This run uses the ASAP7 PDK with modified .lib files. The gates' delay, capacitance and power values were changed, so the results differ from those of the original ASAP7. The other PDK files (.lef, .gds, wire RC) are unchanged.

## src/rtl/dmem_lsu_pkg.sv

```systemverilog
// Shared types and lane helpers for the data-memory load/store unit.
package dmem_lsu_pkg;

  localparam int unsigned LSU_ADDR_W = 12;
  localparam int unsigned LSU_DATA_W = 32;

  localparam logic [1:0] SZ_BYTE = 2'b00;
  localparam logic [1:0] SZ_HALF = 2'b01;
  localparam logic [1:0] SZ_WORD = 2'b10;
  localparam logic [1:0] SZ_RSVD = 2'b11;

  typedef enum logic [1:0] {
    ST_IDLE    = 2'd0,
    ST_LD_WAIT = 2'd1,
    ST_RMW_WR  = 2'd2,
    ST_DONE    = 2'd3
  } state_e;

  // Replace the addressed lane(s) of word with the right-justified store data.
  function automatic logic [31:0] lane_merge(input logic [31:0] word,
                                             input logic [31:0] data,
                                             input logic [1:0]  size,
                                             input logic [1:0]  off);
    logic [31:0] r;
    r = word;
    case (size)
      SZ_BYTE: r[{off, 3'b000} +: 8]     = data[7:0];
      SZ_HALF: r[{off[1], 4'b0000} +: 16] = data[15:0];
      default: r = data;
    endcase
    return r;
  endfunction

  // Pull the addressed lane out of word and sign- or zero-extend it.
  function automatic logic [31:0] lane_extract(input logic [31:0] word,
                                               input logic [1:0]  size,
                                               input logic [1:0]  off,
                                               input logic        uns);
    logic [7:0]  b;
    logic [15:0] h;
    logic [31:0] r;
    b = word[{off, 3'b000} +: 8];
    h = word[{off[1], 4'b0000} +: 16];
    case (size)
      SZ_BYTE: r = uns ? {24'h000000, b} : {{24{b[7]}}, b};
      SZ_HALF: r = uns ? {16'h0000, h}   : {{16{h[15]}}, h};
      default: r = word;
    endcase
    return r;
  endfunction

endpackage

```

## src/rtl/dmem_lsu.sv

```systemverilog
// Load/store initiator between execute and a word-wide synchronous data memory.
// Optional alignment checking is enabled by defining LSU_ALIGN_CHECK_EN.
module dmem_lsu
  import dmem_lsu_pkg::*;
#(
  parameter int unsigned ADDR_W = LSU_ADDR_W,
  parameter int unsigned DATA_W = LSU_DATA_W
) (
  input  logic              clk,
  input  logic              rst,
  input  logic              req,
  input  logic              we,
  input  logic [1:0]        size,
  input  logic              uns,
  input  logic [ADDR_W-1:0] addr,
  input  logic [DATA_W-1:0] wdata,
  output logic              ready,
  output logic              done,
  output logic [DATA_W-1:0] rdata,
  output logic              err,
  output logic              mem_rena,
  output logic              mem_wena,
  output logic [ADDR_W-3:0] mem_addr,
  output logic [DATA_W-1:0] mem_wdata,
  input  logic [DATA_W-1:0] mem_rdata
);

  state_e              state_q, state_d;
  logic                we_q, we_d;
  logic [1:0]          size_q, size_d;
  logic                uns_q, uns_d;
  logic [ADDR_W-1:0]   addr_q, addr_d;
  logic [DATA_W-1:0]   wdata_q, wdata_d;
  logic [DATA_W-1:0]   rdata_q, rdata_d;
  logic                ready_q, ready_d;
  logic                done_q, done_d;
  logic                err_q, err_d;
  logic [1:0]          size_eff_c;
  logic                misalign_c;

  assign size_eff_c = (size == SZ_RSVD) ? SZ_WORD : size;

`ifdef LSU_ALIGN_CHECK_EN
  assign misalign_c = ((size == SZ_HALF) && addr[0])
                   || ((size == SZ_WORD) && (addr[1:0] != 2'b00))
                   || (size == SZ_RSVD);
`else
  assign misalign_c = 1'b0;
`endif

  // Next state, request latches and memory drive; IDLE uses live inputs.
  always_comb begin
    state_d   = state_q;
    we_d      = we_q;
    size_d    = size_q;
    uns_d     = uns_q;
    addr_d    = addr_q;
    wdata_d   = wdata_q;
    rdata_d   = rdata_q;
    err_d     = 1'b0;
    mem_rena  = 1'b0;
    mem_wena  = 1'b0;
    mem_addr  = addr_q[ADDR_W-1:2];
    mem_wdata = wdata_q;

    unique case (state_q)
      ST_IDLE: begin
        mem_addr  = addr[ADDR_W-1:2];
        mem_wdata = wdata;
        if (req) begin
          we_d    = we;
          size_d  = size_eff_c;
          uns_d   = uns;
          addr_d  = addr;
          wdata_d = wdata;
          if (misalign_c) begin
            err_d   = 1'b1;
            state_d = ST_DONE;
          end else if (we && (size_eff_c == SZ_WORD)) begin
            mem_wena = 1'b1;
            state_d  = ST_DONE;
          end else begin
            mem_rena = 1'b1;
            state_d  = we ? ST_RMW_WR : ST_LD_WAIT;
          end
        end
      end
      ST_LD_WAIT: begin
        if (!we_q) begin
          rdata_d = lane_extract(mem_rdata, size_q, addr_q[1:0], uns_q);
        end
        state_d = ST_DONE;
      end
      ST_RMW_WR: begin
        mem_wena  = 1'b1;
        mem_wdata = lane_merge(mem_rdata, wdata_q, size_q, addr_q[1:0]);
        state_d   = ST_DONE;
      end
      ST_DONE: begin
        state_d = ST_IDLE;
      end
    endcase

    // Reset aborts the access: no memory strobe may escape in that cycle.
    if (rst) begin
      mem_rena = 1'b0;
      mem_wena = 1'b0;
    end

    done_d  = (state_d == ST_DONE);
    ready_d = (state_d == ST_IDLE);
  end

  always_ff @(posedge clk) begin
    if (rst) begin
      state_q <= ST_IDLE;
      we_q    <= 1'b0;
      size_q  <= 2'b00;
      uns_q   <= 1'b0;
      addr_q  <= '0;
      wdata_q <= '0;
      rdata_q <= '0;
      ready_q <= 1'b1;
      done_q  <= 1'b0;
      err_q   <= 1'b0;
    end else begin
      state_q <= state_d;
      we_q    <= we_d;
      size_q  <= size_d;
      uns_q   <= uns_d;
      addr_q  <= addr_d;
      wdata_q <= wdata_d;
      rdata_q <= rdata_d;
      ready_q <= ready_d;
      done_q  <= done_d;
      err_q   <= err_d;
    end
  end

  assign ready = ready_q;
  assign done  = done_q;
  assign rdata = rdata_q;
  assign err   = err_q;

endmodule

```

## config.mk

```make
export PLATFORM = asap7
export DESIGN_NAME = dmem_lsu
export DESIGN_NICKNAME = d
export VERILOG_FILES = /design/src/rtl/dmem_lsu_pkg.sv /design/src/rtl/dmem_lsu.sv
export SDC_FILE = /design/constraint.sdc
export NUM_CORES = 1
export LEC_CHECK = 0
export BC_NLDM_LIB_FILES = /design/modified/asap7sc7p5t_AO_RVT_FF_nldm_211120.lib /design/modified/asap7sc7p5t_INVBUF_RVT_FF_nldm_220122.lib /design/modified/asap7sc7p5t_OA_RVT_FF_nldm_211120.lib /design/modified/asap7sc7p5t_SIMPLE_RVT_FF_nldm_211120.lib /design/modified/asap7sc7p5t_SEQ_RVT_FF_nldm_220123.lib
export BUFFER_PORTS_ARGS = -buffer_cell BUFx2_ASAP7_75t_R
export CAP_MARGIN = 15
export CORE_MARGIN = 1.2
export CORE_UTILIZATION = 49
export CORNER = BC
export CTS_CLUSTER_SIZE = 14
export DETAILED_ROUTE_END_ITERATION = 10
export GPL_ROUTABILITY_DRIVEN = 0
export HOLD_SLACK_MARGIN = 10.0
export PLACE_DENSITY = 0.79
export SLEW_MARGIN = 20
export SYNTH_ARGS = -nofsm -noshare
export SYNTH_HDL_FRONTEND = slang
export SYNTH_SLANG_ARGS = --single-unit
```

## constraint.sdc

```tcl
# times in ps, capacitances in fF
create_clock -name clk -period 630 [get_ports clk]
set_clock_uncertainty 15 [all_clocks]
set_input_delay 126 -clock clk [delete_from_list [all_inputs] [get_ports clk]]
set_output_delay 126 -clock clk [all_outputs]
set_load 5 [all_outputs]
```

## asap7_excerpts/config.mk

```make
# Excerpt of asap7/config.mk
# The design's config.mk overrides what is set with ?=.
export DONT_USE_CELLS          = *x1p*_ASAP7* *xp*_ASAP7*
export DONT_USE_CELLS          += SDF* ICG*
export PLACE_DENSITY ?= 0.60
export MIN_ROUTING_LAYER       ?= M2
export MIN_CLK_ROUTING_LAYER   ?= M4
export MAX_ROUTING_LAYER       ?= M7
```

## asap7_excerpts/tech.lef

```lef
# Excerpt of asap7/lef/asap7_tech_1x_201209.lef
LAYER M1
  TYPE ROUTING ;
  DIRECTION VERTICAL ;
  PITCH 0.036 ;
  WIDTH 0.018 ;
END M1
LAYER M2
  TYPE ROUTING ;
  DIRECTION HORIZONTAL ;
  WIDTH 0.018 ;
  PITCH 0.045 0.036 ;
END M2
LAYER M3
  TYPE ROUTING ;
  DIRECTION VERTICAL ;
  PITCH 0.036 ;
  WIDTH 0.018 ;
END M3
LAYER M4
  TYPE ROUTING ;
  DIRECTION HORIZONTAL ;
  PITCH 0.048 ;
  WIDTH 0.024 ;
END M4
LAYER M5
  TYPE ROUTING ;
  DIRECTION VERTICAL ;
  PITCH 0.048 ;
  WIDTH 0.024 ;
END M5
LAYER M6
  TYPE ROUTING ;
  DIRECTION HORIZONTAL ;
  PITCH 0.064 ;
  WIDTH 0.032 ;
END M6
LAYER M7
  TYPE ROUTING ;
  DIRECTION VERTICAL ;
  PITCH 0.064 ;
  WIDTH 0.032 ;
  TYPE ROUTING ;
  DIRECTION VERTICAL ;
END M7
# Excerpt of asap7/lef/asap7sc7p5t_28_R_1x_220121a.lef
SITE asap7sc7p5t
  CLASS CORE ;
  SIZE 0.054 BY 0.270 ;
END asap7sc7p5t
```

## asap7_excerpts/setRC.tcl

```tcl
# Excerpt of asap7/setRC.tcl
# kohm/um and fF/um, for estimates until the routed wires are extracted.
set_layer_rc -layer M2 -resistance 4.62311E-02 -capacitance 1.84542E-01
set_layer_rc -layer M3 -resistance 3.63251E-02 -capacitance 1.53955E-01
set_layer_rc -layer M4 -resistance 2.03083E-02 -capacitance 1.89434E-01
set_layer_rc -layer M5 -resistance 1.93005E-02 -capacitance 1.71593E-01
set_layer_rc -layer M6 -resistance 1.18619E-02 -capacitance 1.76146E-01
set_layer_rc -layer M7 -resistance 1.25311E-02 -capacitance 1.47030E-01
set_wire_rc -signal -resistance 3.23151E-02 -capacitance 1.73323E-01
set_wire_rc -clock -resistance 5.13971E-02 -capacitance 1.44549E-01
```

## asap7_excerpts/modified/cells.lib

```liberty
/* modified .lib (not the original values) */
/* Excerpt of the modified library that the flow read. It holds, for a selection of cell families,
   the type with the most instances after synthesis of the first run. It also covers part of the
   worst setup path after synthesis of the first run. Delay tables are given for some arcs of that
   path, cut to the rows and columns near its slews and loads. Of an arc's conditions, only those
   that set its delay on the path are kept. The other tables are samples, cut to their first index
   points. All files have the units and conditions of the first. Other cells, attributes and tables
   are omitted. */
/* /design/modified/asap7sc7p5t_AO_RVT_FF_nldm_211120.lib (modified) */
library (asap7sc7p5t_AO_RVT_FF_nldm_211120) {
  delay_model : table_lookup;
  capacitive_load_unit (1,ff);
  leakage_power_unit : "1pW";
  time_unit : "1ps";
  voltage_unit : "1V";
  nom_voltage : 0.77;
  lu_table_template (delay_template_7x7_x1) {
    variable_1 : input_net_transition;
    variable_2 : total_output_net_capacitance;
  }
  cell (AO21x1_ASAP7_75t_R) {
    area : 0.08748;
    leakage_power () {
      value : 63.9718;
    }
    pin (Y) {
      direction : output;
      function : "(A1 * A2) + (B)";
      max_capacitance : 46.08;
      timing () {
        related_pin : "A1";
        timing_sense : positive_unate;
        timing_type : combinational;
        cell_rise (delay_template_7x7_x1) {
          index_1 ("5, 10, 20");
          index_2 ("0.72, 1.44");
          values ( \
            "18.9505, 22.4464", \
            "20.2998, 23.8015", \
            "22.5339, 26.0996" \
          );
        }
      }
    }
    pin (A1) {
      direction : input;
      capacitance : 0.675809;
      rise_capacitance : 0.675809;
      fall_capacitance : 0.666641;
    }
    pin (A2) {
      direction : input;
      capacitance : 0.691249;
      rise_capacitance : 0.691249;
      fall_capacitance : 0.691061;
    }
    pin (B) {
      direction : input;
      capacitance : 0.691565;
      rise_capacitance : 0.683232;
      fall_capacitance : 0.691565;
    }
  }
}
/* /design/modified/asap7sc7p5t_INVBUF_RVT_FF_nldm_220122.lib (modified) */
library (asap7sc7p5t_INVBUF_RVT_FF_nldm_211120) {
  lu_table_template (delay_template_7x7_x1) {
    variable_1 : input_net_transition;
    variable_2 : total_output_net_capacitance;
  }
  power_lut_template (power_template_7x7_x1) {
    variable_1 : input_transition_time;
    variable_2 : total_output_net_capacitance;
  }
  cell (BUFx2_ASAP7_75t_R) {
    area : 0.0729;
    leakage_power () {
      value : 60.885;
    }
    pin (Y) {
      direction : output;
      function : "A";
      max_capacitance : 92.16;
      timing () {
        related_pin : "A";
        timing_sense : positive_unate;
        timing_type : combinational;
        cell_rise (delay_template_7x7_x1) {
          index_1 ("5, 10, 20");
          index_2 ("5.76, 11.52");
          values ( \
            "31.5649, 44.2913", \
            "34.0882, 46.8123", \
            "38.5292, 51.2515" \
          );
        }
        cell_fall (delay_template_7x7_x1) {
          index_1 ("10, 20, 40");
          index_2 ("2.88, 5.76");
          values ( \
            "28.282, 34.4913", \
            "33.4222, 39.636", \
            "41.4318, 47.8575" \
          );
        }
      }
      internal_power () {
        related_pin : "A";
        rise_power (power_template_7x7_x1) {
          index_1 ("5, 10");
          index_2 ("1.44, 2.88");
          values ( \
            "0.205029, 0.214386", \
            "0.198892, 0.20704" \
          );
        }
      }
    }
    pin (A) {
      direction : input;
      capacitance : 0.663598;
      rise_capacitance : 0.663598;
      fall_capacitance : 0.663212;
    }
  }
  cell (INVx1_ASAP7_75t_R) {
    area : 0.04374;
    leakage_power () {
      value : 30.3331;
    }
    pin (Y) {
      direction : output;
      function : "!A";
      max_capacitance : 46.08;
      timing () {
        related_pin : "A";
        timing_sense : negative_unate;
        timing_type : combinational;
        cell_fall (delay_template_7x7_x1) {
          index_1 ("40, 80, 160");
          index_2 ("1.44, 2.88");
          values ( \
            "16.5312, 23.7418", \
            "20.9867, 30.5067", \
            "26.1682, 38.9419" \
          );
        }
      }
    }
    pin (A) {
      direction : input;
      capacitance : 0.758925;
      rise_capacitance : 0.758883;
      fall_capacitance : 0.758925;
    }
  }
}
/* /design/modified/asap7sc7p5t_OA_RVT_FF_nldm_211120.lib (modified) */
library (asap7sc7p5t_OA_RVT_FF_nldm_211120) {
  lu_table_template (delay_template_7x7_x1) {
    variable_1 : input_net_transition;
    variable_2 : total_output_net_capacitance;
  }
  power_lut_template (power_template_7x7_x1) {
    variable_1 : input_transition_time;
    variable_2 : total_output_net_capacitance;
  }
  cell (OA211x2_ASAP7_75t_R) {
    area : 0.11664;
    leakage_power () {
      value : 95.5869;
    }
    pin (Y) {
      direction : output;
      function : "(A1 * B * C) + (A2 * B * C)";
      max_capacitance : 92.16;
      timing () {
        related_pin : "B";
        timing_sense : positive_unate;
        timing_type : combinational;
        when : "(A1 * A2 * C)";
        cell_fall (delay_template_7x7_x1) {
          index_1 ("20, 40");
          index_2 ("1.44, 2.88, 5.76");
          values ( \
            "38.7612, 42.4472, 48.3165", \
            "47.6701, 51.3148, 57.1771" \
          );
        }
      }
      internal_power () {
        related_pin : "C";
        when : "(!A1 * A2 * B)";
        rise_power (power_template_7x7_x1) {
          index_1 ("5, 10, 20");
          index_2 ("1.44, 2.88");
          values ( \
            "0.178985, 0.183664", \
            "0.177325, 0.181845", \
            "0.175265, 0.179084" \
          );
        }
      }
    }
    pin (A1) {
      direction : input;
      capacitance : 0.432933;
      rise_capacitance : 0.429311;
      fall_capacitance : 0.432933;
    }
    pin (A2) {
      direction : input;
      capacitance : 0.456335;
      rise_capacitance : 0.456054;
      fall_capacitance : 0.456335;
    }
    pin (B) {
      direction : input;
      capacitance : 0.349614;
      rise_capacitance : 0.349614;
      fall_capacitance : 0.344233;
    }
    pin (C) {
      direction : input;
      capacitance : 0.357809;
      rise_capacitance : 0.357809;
      fall_capacitance : 0.351314;
    }
  }
}
/* /design/modified/asap7sc7p5t_SIMPLE_RVT_FF_nldm_211120.lib (modified) */
library (asap7sc7p5t_SIMPLE_RVT_FF_nldm_250407) {
  lu_table_template (delay_template_7x7) {
    variable_1 : input_net_transition;
    variable_2 : total_output_net_capacitance;
  }
  cell (AND3x1_ASAP7_75t_R) {
    area : 0.08748;
    cell_leakage_power : 61.2582;
    leakage_power () {
      value : 61.2582;
    }
    pin (Y) {
      direction : output;
      function : "(A * B * C)";
      max_capacitance : 46.08;
      timing () {
        related_pin : "A";
        timing_sense : positive_unate;
        timing_type : combinational;
        cell_rise (delay_template_7x7) {
          index_1 ("5, 10, 20");
          index_2 ("0.72, 1.44, 2.88");
          values ( \
            "19.8827, 23.1141, 28.632", \
            "21.4677, 24.6812, 30.1905", \
            "24.6098, 27.8401, 33.3668" \
          );
        }
      }
    }
    pin (A) {
      direction : input;
      capacitance : 0.666388;
      rise_capacitance : 0.66547;
      fall_capacitance : 0.666388;
    }
    pin (B) {
      direction : input;
      capacitance : 0.624696;
      rise_capacitance : 0.624696;
      fall_capacitance : 0.613302;
    }
    pin (C) {
      direction : input;
      capacitance : 0.658325;
      rise_capacitance : 0.658325;
      fall_capacitance : 0.646148;
    }
  }
  cell (NAND2x1_ASAP7_75t_R) {
    area : 0.08748;
    cell_leakage_power : 48.195;
    leakage_power () {
      value : 48.195;
    }
    pin (Y) {
      direction : output;
      function : "(!A) + (!B)";
      max_capacitance : 46.08;
      timing () {
        related_pin : "A";
        timing_sense : negative_unate;
        timing_type : combinational;
        cell_rise (delay_template_7x7) {
          index_1 ("5, 10, 20");
          index_2 ("0.72, 1.44, 2.88");
          values ( \
            "12.7957, 16.0994, 22.5213", \
            "15.5001, 18.8235, 25.2892", \
            "20.2856, 24.24, 30.9606" \
          );
        }
      }
    }
    pin (A) {
      direction : input;
      capacitance : 1.11135;
      rise_capacitance : 1.11135;
      fall_capacitance : 1.07667;
    }
    pin (B) {
      direction : input;
      capacitance : 1.11297;
      rise_capacitance : 1.11131;
      fall_capacitance : 1.11297;
    }
  }
  cell (NOR2x1_ASAP7_75t_R) {
    area : 0.08748;
    cell_leakage_power : 33.4872;
    leakage_power () {
      value : 33.4872;
    }
    pin (Y) {
      direction : output;
      function : "(!A * !B)";
      max_capacitance : 46.08;
      timing () {
        related_pin : "A";
        timing_sense : negative_unate;
        timing_type : combinational;
        cell_rise (delay_template_7x7) {
          index_1 ("5, 10, 20");
          index_2 ("0.72, 1.44, 2.88");
          values ( \
            "11.189, 14.3042, 20.3972", \
            "13.1988, 16.4134, 22.5369", \
            "15.7881, 19.6208, 26.4249" \
          );
        }
      }
    }
    pin (A) {
      direction : input;
      capacitance : 1.1657;
      rise_capacitance : 1.12644;
      fall_capacitance : 1.1657;
    }
    pin (B) {
      direction : input;
      capacitance : 1.18148;
      rise_capacitance : 1.18148;
      fall_capacitance : 1.17939;
    }
  }
  cell (OR2x2_ASAP7_75t_R) {
    area : 0.08748;
    cell_leakage_power : 55.5355;
    leakage_power () {
      value : 55.5355;
    }
    pin (Y) {
      direction : output;
      function : "(A) + (B)";
      max_capacitance : 92.16;
      timing () {
        related_pin : "A";
        timing_sense : positive_unate;
        timing_type : combinational;
        cell_rise (delay_template_7x7) {
          index_1 ("5, 10, 20");
          index_2 ("1.44, 2.88");
          values ( \
            "13.2838, 15.4743", \
            "14.7353, 16.92", \
            "17.4709, 19.6556" \
          );
        }
      }
    }
    pin (A) {
      direction : input;
      capacitance : 0.470778;
      rise_capacitance : 0.460439;
      fall_capacitance : 0.470778;
    }
    pin (B) {
      direction : input;
      capacitance : 0.469074;
      rise_capacitance : 0.469074;
      fall_capacitance : 0.468606;
    }
  }
  cell (TIELOx1_ASAP7_75t_R) {
    area : 0.04374;
    cell_leakage_power : 1.39527;
    leakage_power () {
      value : 1.39527;
    }
    pin (L) {
      direction : output;
      function : "0";
    }
  }
  cell (XOR2x2_ASAP7_75t_R) {
    area : 0.16038;
    cell_leakage_power : 126.176;
    leakage_power () {
      value : 126.176;
    }
    pin (Y) {
      direction : output;
      function : "(A * !B) + (!A * B)";
      max_capacitance : 92.16;
      timing () {
        related_pin : "A";
        timing_sense : non_unate;
        timing_type : combinational;
        cell_rise (delay_template_7x7) {
          index_1 ("5, 10, 20");
          index_2 ("1.44, 2.88, 5.76");
          values ( \
            "29.3386, 32.6221, 38.2116", \
            "31.2022, 34.491, 40.0794", \
            "34.4434, 37.7349, 43.3268" \
          );
        }
      }
    }
    pin (A) {
      direction : input;
      capacitance : 1.08545;
      rise_capacitance : 1.0014;
      fall_capacitance : 1.08545;
    }
    pin (B) {
      direction : input;
      capacitance : 1.1791;
      rise_capacitance : 1.1791;
      fall_capacitance : 1.17197;
    }
  }
}
/* /design/modified/asap7sc7p5t_SEQ_RVT_FF_nldm_220123.lib (modified) */
library (asap7sc7p5t_SEQ_RVT_FF_nldm_220123) {
  lu_table_template (delay_template_7x7) {
    variable_1 : input_net_transition;
    variable_2 : total_output_net_capacitance;
  }
  power_lut_template (passive_power_template_7x1) {
    variable_1 : input_transition_time;
  }
  cell (DFFHQNx1_ASAP7_75t_R) {
    area : 0.2916;
    leakage_power () {
      value : 100.968;
    }
    pin (QN) {
      direction : output;
      function : "IQN";
      max_capacitance : 46.08;
      timing () {
        related_pin : "CLK";
        timing_sense : non_unate;
        timing_type : rising_edge;
        cell_rise (delay_template_7x7) {
          index_1 ("5, 10, 20");
          index_2 ("0.72, 1.44");
          values ( \
            "40.8434, 44.8743", \
            "42.7466, 46.7294", \
            "45.849, 49.8822" \
          );
        }
      }
    }
    pin (CLK) {
      direction : input;
      capacitance : 0.621192;
      rise_capacitance : 0.615764;
      fall_capacitance : 0.621192;
      internal_power () {
        when : "(!D * !QN)";
        fall_power (passive_power_template_7x1) {
          index_1 ("5, 10, 20");
          values ( \
            "0.569352, 0.564756, 0.560666" \
          );
        }
      }
    }
    pin (D) {
      direction : input;
      capacitance : 0.739406;
      rise_capacitance : 0.739406;
      fall_capacitance : 0.736915;
    }
    ff (IQN,IQNN) {
      clocked_on : "CLK";
      next_state : "!D";
    }
  }
}
```

# results with the modified .lib
== The excerpt's cells in the synthesized netlist of the first run ==
Cells by type
  BUFx2: count 92, total area 6.707 um^2
  DFFHQNx1: count 84, total area 24.494 um^2
  INVx1: count 81, total area 3.543 um^2
  NAND2x1: count 73, total area 6.386 um^2
  OA211x2: count 69, total area 8.048 um^2
  AO21x1: count 38, total area 3.324 um^2
  AND3x1: count 18, total area 1.575 um^2
  NOR2x1: count 17, total area 1.487 um^2
  OR2x2: count 17, total area 1.487 um^2
  XOR2x2: count 1, total area 0.160 um^2
  TIELOx1: count 1, total area 0.044 um^2
  types not in the excerpt (25): count 172, total area 22.920 um^2
  all cells: count 663, total area 80.175 um^2

== Worst setup path after synthesis of the first run, arc by arc ==
OpenSTA, ideal clock, no wires.
Start of the path
  path kind: input -> output
  arrival at the input port: 126.0 ps
Arcs
  BUFx2: pins A -> Y, edges rise -> rise, input transition 0.0 ps, output load 7.28 fF, cell delay 32.4 ps, output arrival 158.4 ps
  INVx1: pins A -> Y, edges rise -> fall, input transition 40.0 ps, output load 2.49 fF, cell delay 21.8 ps, output arrival 180.2 ps
  BUFx2: pins A -> Y, edges fall -> fall, input transition 26.9 ps, output load 4.45 fF, cell delay 39.6 ps, output arrival 219.8 ps
  BUFx2: pins A -> Y, edges fall -> fall, input transition 24.0 ps, output load 3.51 fF, cell delay 36.4 ps, output arrival 256.2 ps
  OA211x2: pins B -> Y, edges fall -> fall, input transition 20.2 ps, output load 0.66 fF, cell delay 36.9 ps, output arrival 293.1 ps
  BUFx2: pins A -> Y, edges fall -> fall, input transition 12.2 ps, output load 5.00 fF, cell delay 34.0 ps, output arrival 327.1 ps
At the end point
  data arrival time: 327.1 ps
  required time: 489.0 ps
  slack: 161.9 ps

# results with the modified .lib
==> results.md, run 1 <==
* Total track usage at 11.07%
* CP Cell Sequence: INVx4 > AO21x1 > NAND2x2 > AO21x2 > AO22x1 > BUFx2
* Max incr delay on CP at 108 ps
* DR iter-0 viols at 188
* Io pins at 162
* Worst hold path depth at 2
* R2r worst-path depth at 6
* Routed WL at 2152 um
* Total gr overflow at 0
* Worst slew pin tran at 213.0 ps
* Area growth syn-to-layout at 11.18%
* Fillers at 831
* Die Y-Extent at 15.19 um
* Yosys cell types at 36
* Cell count after synthesis at 663
* CTS Root Cell: BUFx4
* FF-to-FF End: wdata_q[27]
* RSZ-0062 raised after global routing: no
* CP Capture Type: output pin
* Post-route ant nets at 0
* CP Depth at 6
* Post-synthesis sequential area ratio at 30.55%
* P_leak at 37.65 nW
* Max Root-Sink Buffers at 2
* CTS sink cnt at 84
* Avg Vias per Cell at 7.922
* CTS tree: built
* I/O Buffers at 160
* CP max FO at 20
* Finished layout cell area at 89.14 sq um
* Ys Warns at 1
* Main area contributors after synthesis: DFFHQNx1 31%, OA211x2 10%, BUFx2 8.4%
* CTS Buf Count at 9
* Clock slew at reported path FFs at 34 ps
* FF-to-FF setup slack at 168 ps
* WHS Endpoint: ready
* Synth top area share at 30.55%
* Layout Nets at 822
* Die area at 230.8 sq um
* Hold path start: req
* Setup Buffers After CTS at 0
* Reg2reg start: state_q[0]
* CORE AREA at 158.3 sq um
* Worst hold-check path type: in -> reg
* Synth Register Bits at 84
* H-tree levels at 3
* Max-cap violation count at 0
* Hold Fails Final Rpt at 0
* Final setup fails at 0
* Slew headroom at 33.43%
* Pwr dens at 7367 mW/mm^2
* Pre-CTS setup slack at 120.6 ps
* Worst EP required at 489 ps
* HPWL Detailed at 1640 um
* Remaining DRCs at 0
* CP max stage cell: DFFHQNx1
* Ant diodes at 0
* Max Slew Vio Count at 0
* Setup TNS at 0 ps
* # rows at 46
* Crit path DAT at 463 ps
* Startpoint types: flop
* Pin count of the biggest net entering global routing at 48
* Placed cell area at 87.29 sq um
* Die width at 15.19 um
* Synth Flop Type: DFFHQNx1
* First-pass GRT wire length at 3207 um
* Crit Path Category: reg -> out
* Vias in the first global route at 5,952
* Drt first pass iters at 4
* Layout cell share with drive strength beyond 1 at 44.76%
* Fmax at 1655 MHz
* Setup ws final at 25.76 ps
* Via count at 6,623
* Effective utilization at floorplan at 50.65%
* Yosys top cell by area: DFFHQNx1
* Fin crit period at 604.2 ps
* Worst path bufs/invs at 2
* Synth async-reset ratio at 0%
* Worst vdd ir at 2.420 mV
* Synthesized area at 80.18 sq um
* Syn Nets at 746
* Wire per inst at 2.574 um
* Syn Area/Cell at 0.1209 sq um
* Clk Latency, worst-skew pair at 88 ps
* Crit share post-route at 95.91%
* Status: finished, final reports clean
* Delay-heaviest family, CP: compound AO/OA/AOI/OAI gates
[worst max path at each step]
stage / startpoint / to / slack [ps]
final: addr_q[1] / mem_wdata[2] / 26
after global routing: addr_q[1] / mem_wdata[2] / 12
after CTS: size_q[0] / mem_wdata[27] / 19
after detailed placement: size_q[0] / mem_wdata[27] / 121
after global placement: size_q[0] / mem_wdata[25] / 132
after floorplan: rst / mem_rena / 162
[cell usage after synthesis, drive strengths merged, types with 8 or more instances]
library cell,number
NOR2,18
AO21,39
AO221,14
AND2,8
AND4,10
DFFHQN,84
OR2,17
AND3,19
OA211,69
AO32,12
INV,83
NAND2,74
AO222,8
AO22,8
OA21,36
AOI221,29
AOI21,12
BUF,104
[worst reg2reg max path: cells and delay by family, from the launching register on]
family	cells	stage delay [ps]
AOI/OAI and AO/OA	1	45
DFF	1	102
and+or+nand+nor	3	137
buffers and inverters	2	161
[power by group]
group | switching, mW | internal, mW
registers | 0.0221 | 0.186
clock network | 0.0828 | 0.0593
logic | 0.181 | 0.125
[logic make-up after synthesis]
logic type             share of synthesized area [%]
AO/OA/AOI/OAI                                  37.33
XOR/XNOR                                      0.2000
flip-flops                                     30.55
other                                        0.05456
AND/OR/NAND/NOR                                17.17
buffers and inverters                          14.69
[registers in the layout, summed over array words and instances (netlist names)]
signal   cells
rdata       32
wdata_q     32
addr_q      12
size_q       2
state_q      2
done         1
ready        1
uns_q        1
we_q         1
[cell usage in the layout, fill, tap and decap left out, types with 2 or more instances in the layout]
master | synthesis | routed
AND2x2 | 8 | 8
AND3x1 | 18 | 18
AND4x1 | 10 | 10
AO21x1 | 38 | 38
AO221x1 | 14 | 14
AO222x2 | 8 | 8
AO22x1 | 8 | 8
AO32x1 | 12 | 12
AOI211x1 | 2 | 2
AOI21x1 | 12 | 12
AOI221x1 | 29 | 29
AOI22x1 | 2 | 2
BUFx2 | 92 | 163
BUFx3 | 8 | 9
BUFx4 | 0 | 9
DFFHQNx1 | 84 | 84
INVx1 | 81 | 81
INVx3 | 1 | 4
NAND2x1 | 73 | 71
NAND2x2 | 1 | 3
NOR2x1 | 17 | 17
OA211x2 | 69 | 69
OA21x2 | 36 | 36
OAI22x1 | 4 | 4
OR2x2 | 17 | 17
OR3x1 | 7 | 7
[stage by stage]
step	instances	hold WS [ps]	util (%)	total power, mW
finish	836	44.83	56.32	0.6567
global route	836	40.56	56.32	0.6744
CTS	836	42.89	56.28	0.6557
detailed placement	820	45.80	55.15	0.5180
global placement	820	46.15	55.15	0.5151
floorplan	663	43.21	-	0.4627
[layout make-up]
class / count / area, sq um / area share (%)
Clock buffer: 13 / 1.575 / 1.766
Clock inverter: 3 / 0.2187 / 0.2453
Inverter: 83 / 3.703 / 4.154
Multi-Input combinational cell: 391 / 43.97 / 49.33
Sequential cell: 84 / 24.49 / 27.48
Tap cell: 92 / 2.683 / 3.009
Tie cell: 1 / 0.04374 / 0.04907
Timing Repair Buffer: 169 / 12.45 / 13.97
[metal layers]
metal / vias up / track usage [%] / wire, um
M1: 2458 / - / -
M2: 3474 / 24.89 / 746
M3: 607 / 20.47 / 963
M4: 80 / 5.688 / 360
M5: 2 / 3.116 / 81
M6: 2 / 0 / 0
M7: - / 0 / 0
[timing repair]
action                                  4_1_cts  5_1_grt
hold buffers                                  0        0
endpoints found under the setup margin        0        3
gates resized for setup                       0        1
hold endpoints to repair                      0        0
(Power assumes the default switching activity.)
==> run 2, diff against run 1 <==
--- a/config.mk
+++ b/config.mk
@@ -6,16 +6,17 @@
 export NUM_CORES = 1
 export LEC_CHECK = 0
 export BC_NLDM_LIB_FILES = /design/modified/asap7sc7p5t_AO_RVT_FF_nldm_211120.lib /design/modified/asap7sc7p5t_INVBUF_RVT_FF_nldm_220122.lib /design/modified/asap7sc7p5t_OA_RVT_FF_nldm_211120.lib /design/modified/asap7sc7p5t_SIMPLE_RVT_FF_nldm_211120.lib /design/modified/asap7sc7p5t_SEQ_RVT_FF_nldm_220123.lib
-export BUFFER_PORTS_ARGS = -buffer_cell BUFx2_ASAP7_75t_R
 export CAP_MARGIN = 15
+export CORE_ASPECT_RATIO = 1.75
 export CORE_MARGIN = 1.2
 export CORE_UTILIZATION = 49
 export CORNER = BC
 export CTS_CLUSTER_SIZE = 14
 export DETAILED_ROUTE_END_ITERATION = 10
+export DONT_BUFFER_PORTS = 1
 export GPL_ROUTABILITY_DRIVEN = 0
 export HOLD_SLACK_MARGIN = 10.0
-export PLACE_DENSITY = 0.79
+export PLACE_DENSITY = 0.7
 export SLEW_MARGIN = 20
 export SYNTH_ARGS = -nofsm -noshare
 export SYNTH_HDL_FRONTEND = slang
# results with the modified .lib
==> run 2 against run 1 <==
Against the previous run:
- via count decreased by 11%
- sequential share of layout area increased by 3.8 points
- clock power about the same
- sequential power about the same
- critical path type unchanged
- largest power group unchanged
==> results.md, run 2 (synthesized netlist as in run 1, its figures left out) <==
* FF-to-FF setup slack at 220 ps (was 168 ps)
* Ant diodes at 0 (unchanged)
* Io pins at 162 (unchanged)
* Max Slew Vio Count at 0 (unchanged)
* Comb power frac at 42.0% (was 46.7%)
* M2 wire length at 641 um (was 746 um)
* CP max FO at 13 (was 20)
* Via count at 5,902 (was 6,623)
* Crit Path Category: reg -> out (unchanged)
* CTS Buf Count at 9 (unchanged)
* Layout cell share with drive strength beyond 1 at 29.33% (was 44.76%)
* Total track usage at 10.60% (was 11.07%)
* Worst slew pin tran at 208.1 ps (was 213.0 ps)
* Clk Latency, worst-skew pair at 88 ps (about the same)
* Setup Buffers After CTS at 0 (unchanged)
* Post-route ant nets at 0 (unchanged)
* Most frequent cells in the layout: 84 x DFFHQNx1, 81 x INVx1, 72 x NAND2x1, 69 x OA211x2, 38 x AO21x1 (was 163 x BUFx2, 84 x DFFHQNx1, 81 x INVx1, 71 x NAND2x1, 69 x OA211x2)
* Fmax at 1662 MHz (was 1655 MHz)
* Worst hold path depth at 1 (was 2)
* Fillers at 818 (was 831)
* Setup TNS at 0 ps (unchanged)
* Setup ws final at 28.20 ps (was 25.76 ps)
* Post-cts sizing count at 0 (unchanged)
* Drt first pass iters at 4 (unchanged)
* Area growth syn-to-layout at -2.254% (was 11.18%)
* CP most frequent cell: AO221x1
* Final setup fails at 0 (unchanged)
* WHS Endpoint: ready (unchanged)
* Crit path DAT at 461 ps (was 463 ps)
* Reg2reg start: state_q[0] (unchanged)
* # rows at 62 (was 46)
* CP Cell Sequence: NAND2x1 > NOR2x2 > AO221x1 > AO221x1 (was INVx4 > AO21x1 > NAND2x2 > AO21x2 > AO22x1 > BUFx2)
* CORE AREA at 160.9 sq um (was 158.3 sq um)
* Max-cap violation count at 0 (unchanged)
* Worst hold-check path type: in -> reg (unchanged)
* Crit share post-route at 95.52% (was 95.91%)
* Max Root-Sink Buffers at 2 (unchanged)
* DR iter-0 viols at 153 (was 188)
* FF-to-FF End: wdata_q[7] (was wdata_q[27])
* P_leak at 32.55 nW (was 37.65 nW)
* First-pass GRT wire length at 3074 um (was 3207 um)
* Vias in the first global route at 5,298 (was 5,952)
* CTS Root Cell: BUFx4 (unchanged)
* Max incr delay on CP at 105 ps (was 108 ps)
* R2r worst-path depth at 5 (was 6)
* Die Y-Extent at 19.32 um (was 15.19 um)
* CP max stage cell: NAND2x1 (was DFFHQNx1)
* M4 Routed Length at 285 um (was 360 um)
* M3 WL at 1026 um (was 963 um)
* Pre-CTS setup slack at 131.0 ps (was 120.6 ps)
* Switching pwr at 0.2664 mW (was 0.2861 mW)
* Avg Vias per Cell at 8.348 (was 7.922)
* Hold Fails Final Rpt at 0 (unchanged)
* Worst vdd ir at 1.922 mV (was 2.420 mV)
* CTS tree: built (unchanged)
* Die width at 12.07 um (was 15.19 um)
* Fin crit period at 601.8 ps (was 604.2 ps)
* Startpoint types: flop (unchanged)
* Clock slew at reported path FFs at 37 ps (was 34 ps)
* Hold_buf cts at 0 (unchanged)
* Remaining DRCs at 0 (unchanged)
* H-tree levels at 3 (unchanged)
* Pin count of the biggest net entering global routing at 55 (was 48)
* Layout Nets at 661 (was 822)
* HPWL Detailed at 1611 um (was 1640 um)
* I/O Buffers at 0 (was 160)
* CTS sink cnt at 84 (unchanged)
* DR top layer: M7
* Power share of the clock group at 23.8% (was 21.6%)
* Share of power burned in registers at 34.3% (was 31.7%)
* Hold path start: req (unchanged)
* Sw Share at 43.95% (was 43.56%)
* CP Capture Type: output pin (unchanged)
* Slew headroom at 34.96% (was 33.43%)
* Total gr overflow at 0 (unchanged)
* Worst EP required at 489 ps (about the same)
* Status: finished, final reports clean (unchanged)
* Core Util, Final at 48.70% (was 56.32%)
* Routed WL at 2105 um (was 2152 um)
* Effective utilization at floorplan at 49.83% (was 50.65%)
* Die area at 233.2 sq um (was 230.8 sq um)
* Commonest non-fill, non-tap cell in the layout: DFFHQNx1 (was BUFx2)
* Wire per inst at 2.977 um (was 2.574 um)
* RSZ-0062 raised after global routing: no (unchanged)
* Pwr dens at 7737 mW/mm^2 (was 7367 mW/mm^2)
* Int Pwr at 0.3398 mW (was 0.3706 mW)
## run 2: cell count changes in the layout (fill, tap and decap cells not counted), sizes merged
cell / change
BUF: -161
## run 2: metal layers
metal / global-route usage [%] / vias to the layer above
M5: 4.848 / 2
M1: - / 2136
M7: 0 / -
M6: 0 / 2
M4: 5.868 / 104
M2: 19.67 / 3177
M3: 21.58 / 481
## run 2: worst max path at each step
stage	startpoint	end	slack (ps)	cells past startpoint
floorplan	rst	mem_rena	162	6
global placement	size_q[0]	mem_wdata[25]	138	4
detailed placement	size_q[0]	mem_wdata[25]	131	4
CTS	size_q[0]	mem_wdata[25]	34	4
global route	size_q[0]	mem_wdata[25]	21	4
finish	size_q[0]	mem_wdata[25]	28	4
## run 2: critical path: cells and delay by family (launching register included)
kind	cells	cell delay (ps)
flops	1	83
compound gates	2	107
simple gates	2	180
## run 2: final cells by class
| type | count | area, sq um | share of cell area, % |
|---|---|---|---|
| Tap cell | 124 | 3.616 | 4.614 |
| Clock inverter | 3 | 0.2187 | 0.2791 |
| Multi-Input combinational cell | 391 | 43.92 | 56.04 |
| Tie cell | 1 | 0.04374 | 0.05581 |
| Inverter | 83 | 3.703 | 4.726 |
| Timing Repair Buffer | 8 | 0.7582 | 0.9674 |
| Clock buffer | 13 | 1.618 | 2.065 |
| Sequential cell | 84 | 24.49 | 31.26 |
## run 2: through the flow
stage / hold WS (ps) / cells / total power [mW] / cell area [sq um]
floorplan: 43.21 / 663 / 0.4627 / 80.18
global placement: 44.31 / 691 / 0.4649 / 76.53
CTS: 14.23 / 707 / 0.6052 / 78.37
global route: 10.12 / 707 / 0.6227 / 78.37
detailed placement: 43.79 / 691 / 0.4665 / 76.53
finish: 13.49 / 707 / 0.6063 / 78.37
## run 2: power groups by stage
stage / clock network [mW] / registers, mW / logic [mW]
global route: 0.150 / 0.209 / 0.264
finish: 0.144 / 0.208 / 0.254
detailed placement: 0 / 0.213 / 0.253
CTS: 0.143 / 0.208 / 0.254
floorplan: 0 / 0.209 / 0.254
global placement: 0 / 0.213 / 0.252
==> run 3, diff against run 2 <==
--- a/config.mk
+++ b/config.mk
@@ -8,7 +8,6 @@
 export BC_NLDM_LIB_FILES = /design/modified/asap7sc7p5t_AO_RVT_FF_nldm_211120.lib /design/modified/asap7sc7p5t_INVBUF_RVT_FF_nldm_220122.lib /design/modified/asap7sc7p5t_OA_RVT_FF_nldm_211120.lib /design/modified/asap7sc7p5t_SIMPLE_RVT_FF_nldm_211120.lib /design/modified/asap7sc7p5t_SEQ_RVT_FF_nldm_220123.lib
 export CAP_MARGIN = 15
 export CORE_ASPECT_RATIO = 1.75
-export CORE_MARGIN = 1.2
 export CORE_UTILIZATION = 49
 export CORNER = BC
 export CTS_CLUSTER_SIZE = 14
# results with the modified .lib
==> run 3 against run 2 <==
Against the previous run:
- worst hold slack better by 2.5 ps
- cell area down 0.11%
- flip-flop and latch count unchanged
- via count down 1.9%
- maximum frequency down 0.11%
- total power down 0.35%
- sequential power about the same
- wire length down 0.90%
- largest cell class unchanged
==> results.md, run 3 (synthesized netlist as in run 1, its figures left out) <==
* Effective utilization at floorplan at 49.83% (unchanged)
* Post-cts sizing count at 0 (unchanged)
* Commonest non-fill, non-tap cell in the layout: DFFHQNx1 (unchanged)
* Worst slew pin tran at 212.4 ps (was 208.1 ps)
* Drt first pass iters at 4 (unchanged)
* Ant diodes at 0 (unchanged)
* CTS sink cnt at 84 (unchanged)
* Clock slew at reported path FFs at 36 ps (was 37 ps)
* CTS Root Cell: BUFx4 (unchanged)
* CTS tree: built (unchanged)
* P_leak at 32.48 nW (was 32.55 nW)
* Hold Fails Final Rpt at 0 (unchanged)
* First-pass GRT wire length at 3028 um (was 3074 um)
* Via count at 5,788 (was 5,902)
* Routed WL at 2086 um (was 2105 um)
* Footprint of the multi-input gates at 43.92 sq um (unchanged)
* Int Pwr at 0.3398 mW (about the same)
* Sequential cell area at 24.49 sq um (unchanged)
* Io pins at 162 (unchanged)
* Most frequent cells in the layout: 84 x DFFHQNx1, 81 x INVx1, 72 x NAND2x1, 69 x OA211x2, 38 x AO21x1 (unchanged)
* Remaining DRCs at 0 (unchanged)
* Total track usage at 11.08% (was 10.60%)
* Setup Buffers After CTS at 0 (unchanged)
* Crit share post-route at 95.63% (was 95.52%)
* DR iter-0 viols at 137 (was 153)
* Pwr dens at 7719 mW/mm^2 (was 7737 mW/mm^2)
* CP most frequent cell: AO221x1 (unchanged)
* Pin count of the biggest net entering global routing at 55 (unchanged)
* Worst EP required at 489 ps (about the same)
* Setup TNS at 0 ps (unchanged)
* HPWL Detailed at 1608 um (was 1611 um)
* Final setup fails at 0 (unchanged)
* Total gr overflow at 0 (unchanged)
* Die width at 11.67 um (was 12.07 um)
* I/O Buffers at 0 (unchanged)
* Wire per inst at 2.955 um (was 2.977 um)
* Startpoint types: flop (unchanged)
* CP max stage cell: NAND2x1 (unchanged)
* Status: finished, final reports clean (unchanged)
* CP Capture Type: output pin (unchanged)
* Hold_buf cts at 0 (unchanged)
* Vias in the first global route at 5,461 (was 5,298)
* Max-cap violation count at 0 (unchanged)
* Layout cell share with drive strength beyond 1 at 29.21% (was 29.33%)
* H-tree levels at 3 (unchanged)
* Worst path bufs/invs at 0 (unchanged)
* Worst hold-check path type: in -> reg (unchanged)
* Crit path DAT at 461 ps (about the same)
* Slew headroom at 33.63% (was 34.96%)
* CP max FO at 13 (unchanged)
* Die area at 220.8 sq um (was 233.2 sq um)
* Fmax at 1660 MHz (was 1662 MHz)
* Fin crit period at 602.5 ps (was 601.8 ps)
* Die Y-Extent at 18.92 um (was 19.32 um)
* Comb power frac at 42.0% (about the same)
* Delay-heaviest family, CP: simple AND/OR/NAND/NOR gates (unchanged)
* Clk Latency, worst-skew pair at 87 ps (was 88 ps)
* Max incr delay on CP at 105 ps (about the same)
* Share of power burned in registers at 34.5% (was 34.3%)
* Crit Path Category: reg -> out (unchanged)
* Max Root-Sink Buffers at 2 (unchanged)
* Sw Share at 43.75% (was 43.95%)
* Post-route ant nets at 0 (unchanged)
* RSZ-0062 raised after global routing: no (unchanged)
* Layout Nets at 661 (unchanged)
* CTS Buf Count at 9 (unchanged)
* Area growth syn-to-layout at -2.364% (was -2.254%)
* Max Slew Vio Count at 0 (unchanged)
* Switching pwr at 0.2644 mW (was 0.2664 mW)
* Placed cell area at 76.47 sq um (was 76.53 sq um)
* CORE AREA at 160.9 sq um (unchanged)
* CP Cell Sequence: NAND2x1 > NOR2x2 > AO221x1 > AO221x1 (unchanged)
* Worst vdd ir at 1.960 mV (was 1.922 mV)
* Fillers at 831 (was 818)
* Avg Vias per Cell at 8.198 (was 8.348)
* # rows at 62 (unchanged)
* Power share of the clock group at 23.5% (was 23.8%)
* Finished layout cell area at 78.28 sq um (was 78.37 sq um)
-- run 3: cell count changes in the layout (fill, tap and decap cells not counted), sizes merged --
cell  previous run  this run
BUF             21        20
-- run 3: stage by stage --
| stage | hold WS, ps | worst slack, ps | utilization (%) | power (mW) | cells |
|---|---|---|---|---|---|
| 2_1_floorplan | 43.21 | 161.9 | - | 0.4627 | 663 |
| 3_3_place_gp | 44.28 | 139.2 | 47.53 | 0.4648 | 691 |
| 3_5_place_dp | 43.85 | 134.9 | 47.53 | 0.4665 | 691 |
| 4_1_cts | 14.85 | 34.90 | 48.65 | 0.6046 | 706 |
| 5_1_grt | 12.15 | 11.98 | 48.65 | 0.6207 | 706 |
| 6_report | 16.02 | 27.51 | 48.65 | 0.6042 | 706 |
-- run 3: cell type report --
type | instances | share of cell area (%)
flip-flops and latches | 84 | 31.29
clock inverters | 3 | 0.2794
inverters | 83 | 4.731
well taps | 124 | 4.619
clock buffers | 12 | 2.030
repair buffers | 8 | 0.8940
multi-input cells | 391 | 56.10
tie cells | 1 | 0.05588
-- run 3: power groups by stage --
stage | registers (mW) | logic [mW] | clock network, mW
global route | 0.210 | 0.263 | 0.148
CTS | 0.208 | 0.254 | 0.143
finish | 0.208 | 0.254 | 0.142
detailed placement | 0.214 | 0.252 | 0
floorplan | 0.209 | 0.254 | 0
global placement | 0.214 | 0.251 | 0
-- run 3: per-layer routing --
metal / vias to the layer above / track usage, % / wire length, um
M2: 3074 / 19.59 / 605
M7: - / 0 / 0
M3: 461 / 22.83 / 1021
M1: 2135 / - / -
M4: 118 / 6.413 / 300
M6: 0 / 0 / 0
M5: 0 / 5.464 / 158
-- run 3: path summary, 6_finish.rpt --
| kind | slack [ps] | to | depth (start not counted) | start |
|---|---|---|---|---|
| min | 16 | ready | 1 | req |
| max reg2reg | 211 | wdata_q[30] | 5 | state_q[0] |
| max | 28 | mem_wdata[25] | 4 | size_q[0] |
| min reg2reg | 47 | rdata[16] | 1 | rdata[16] |
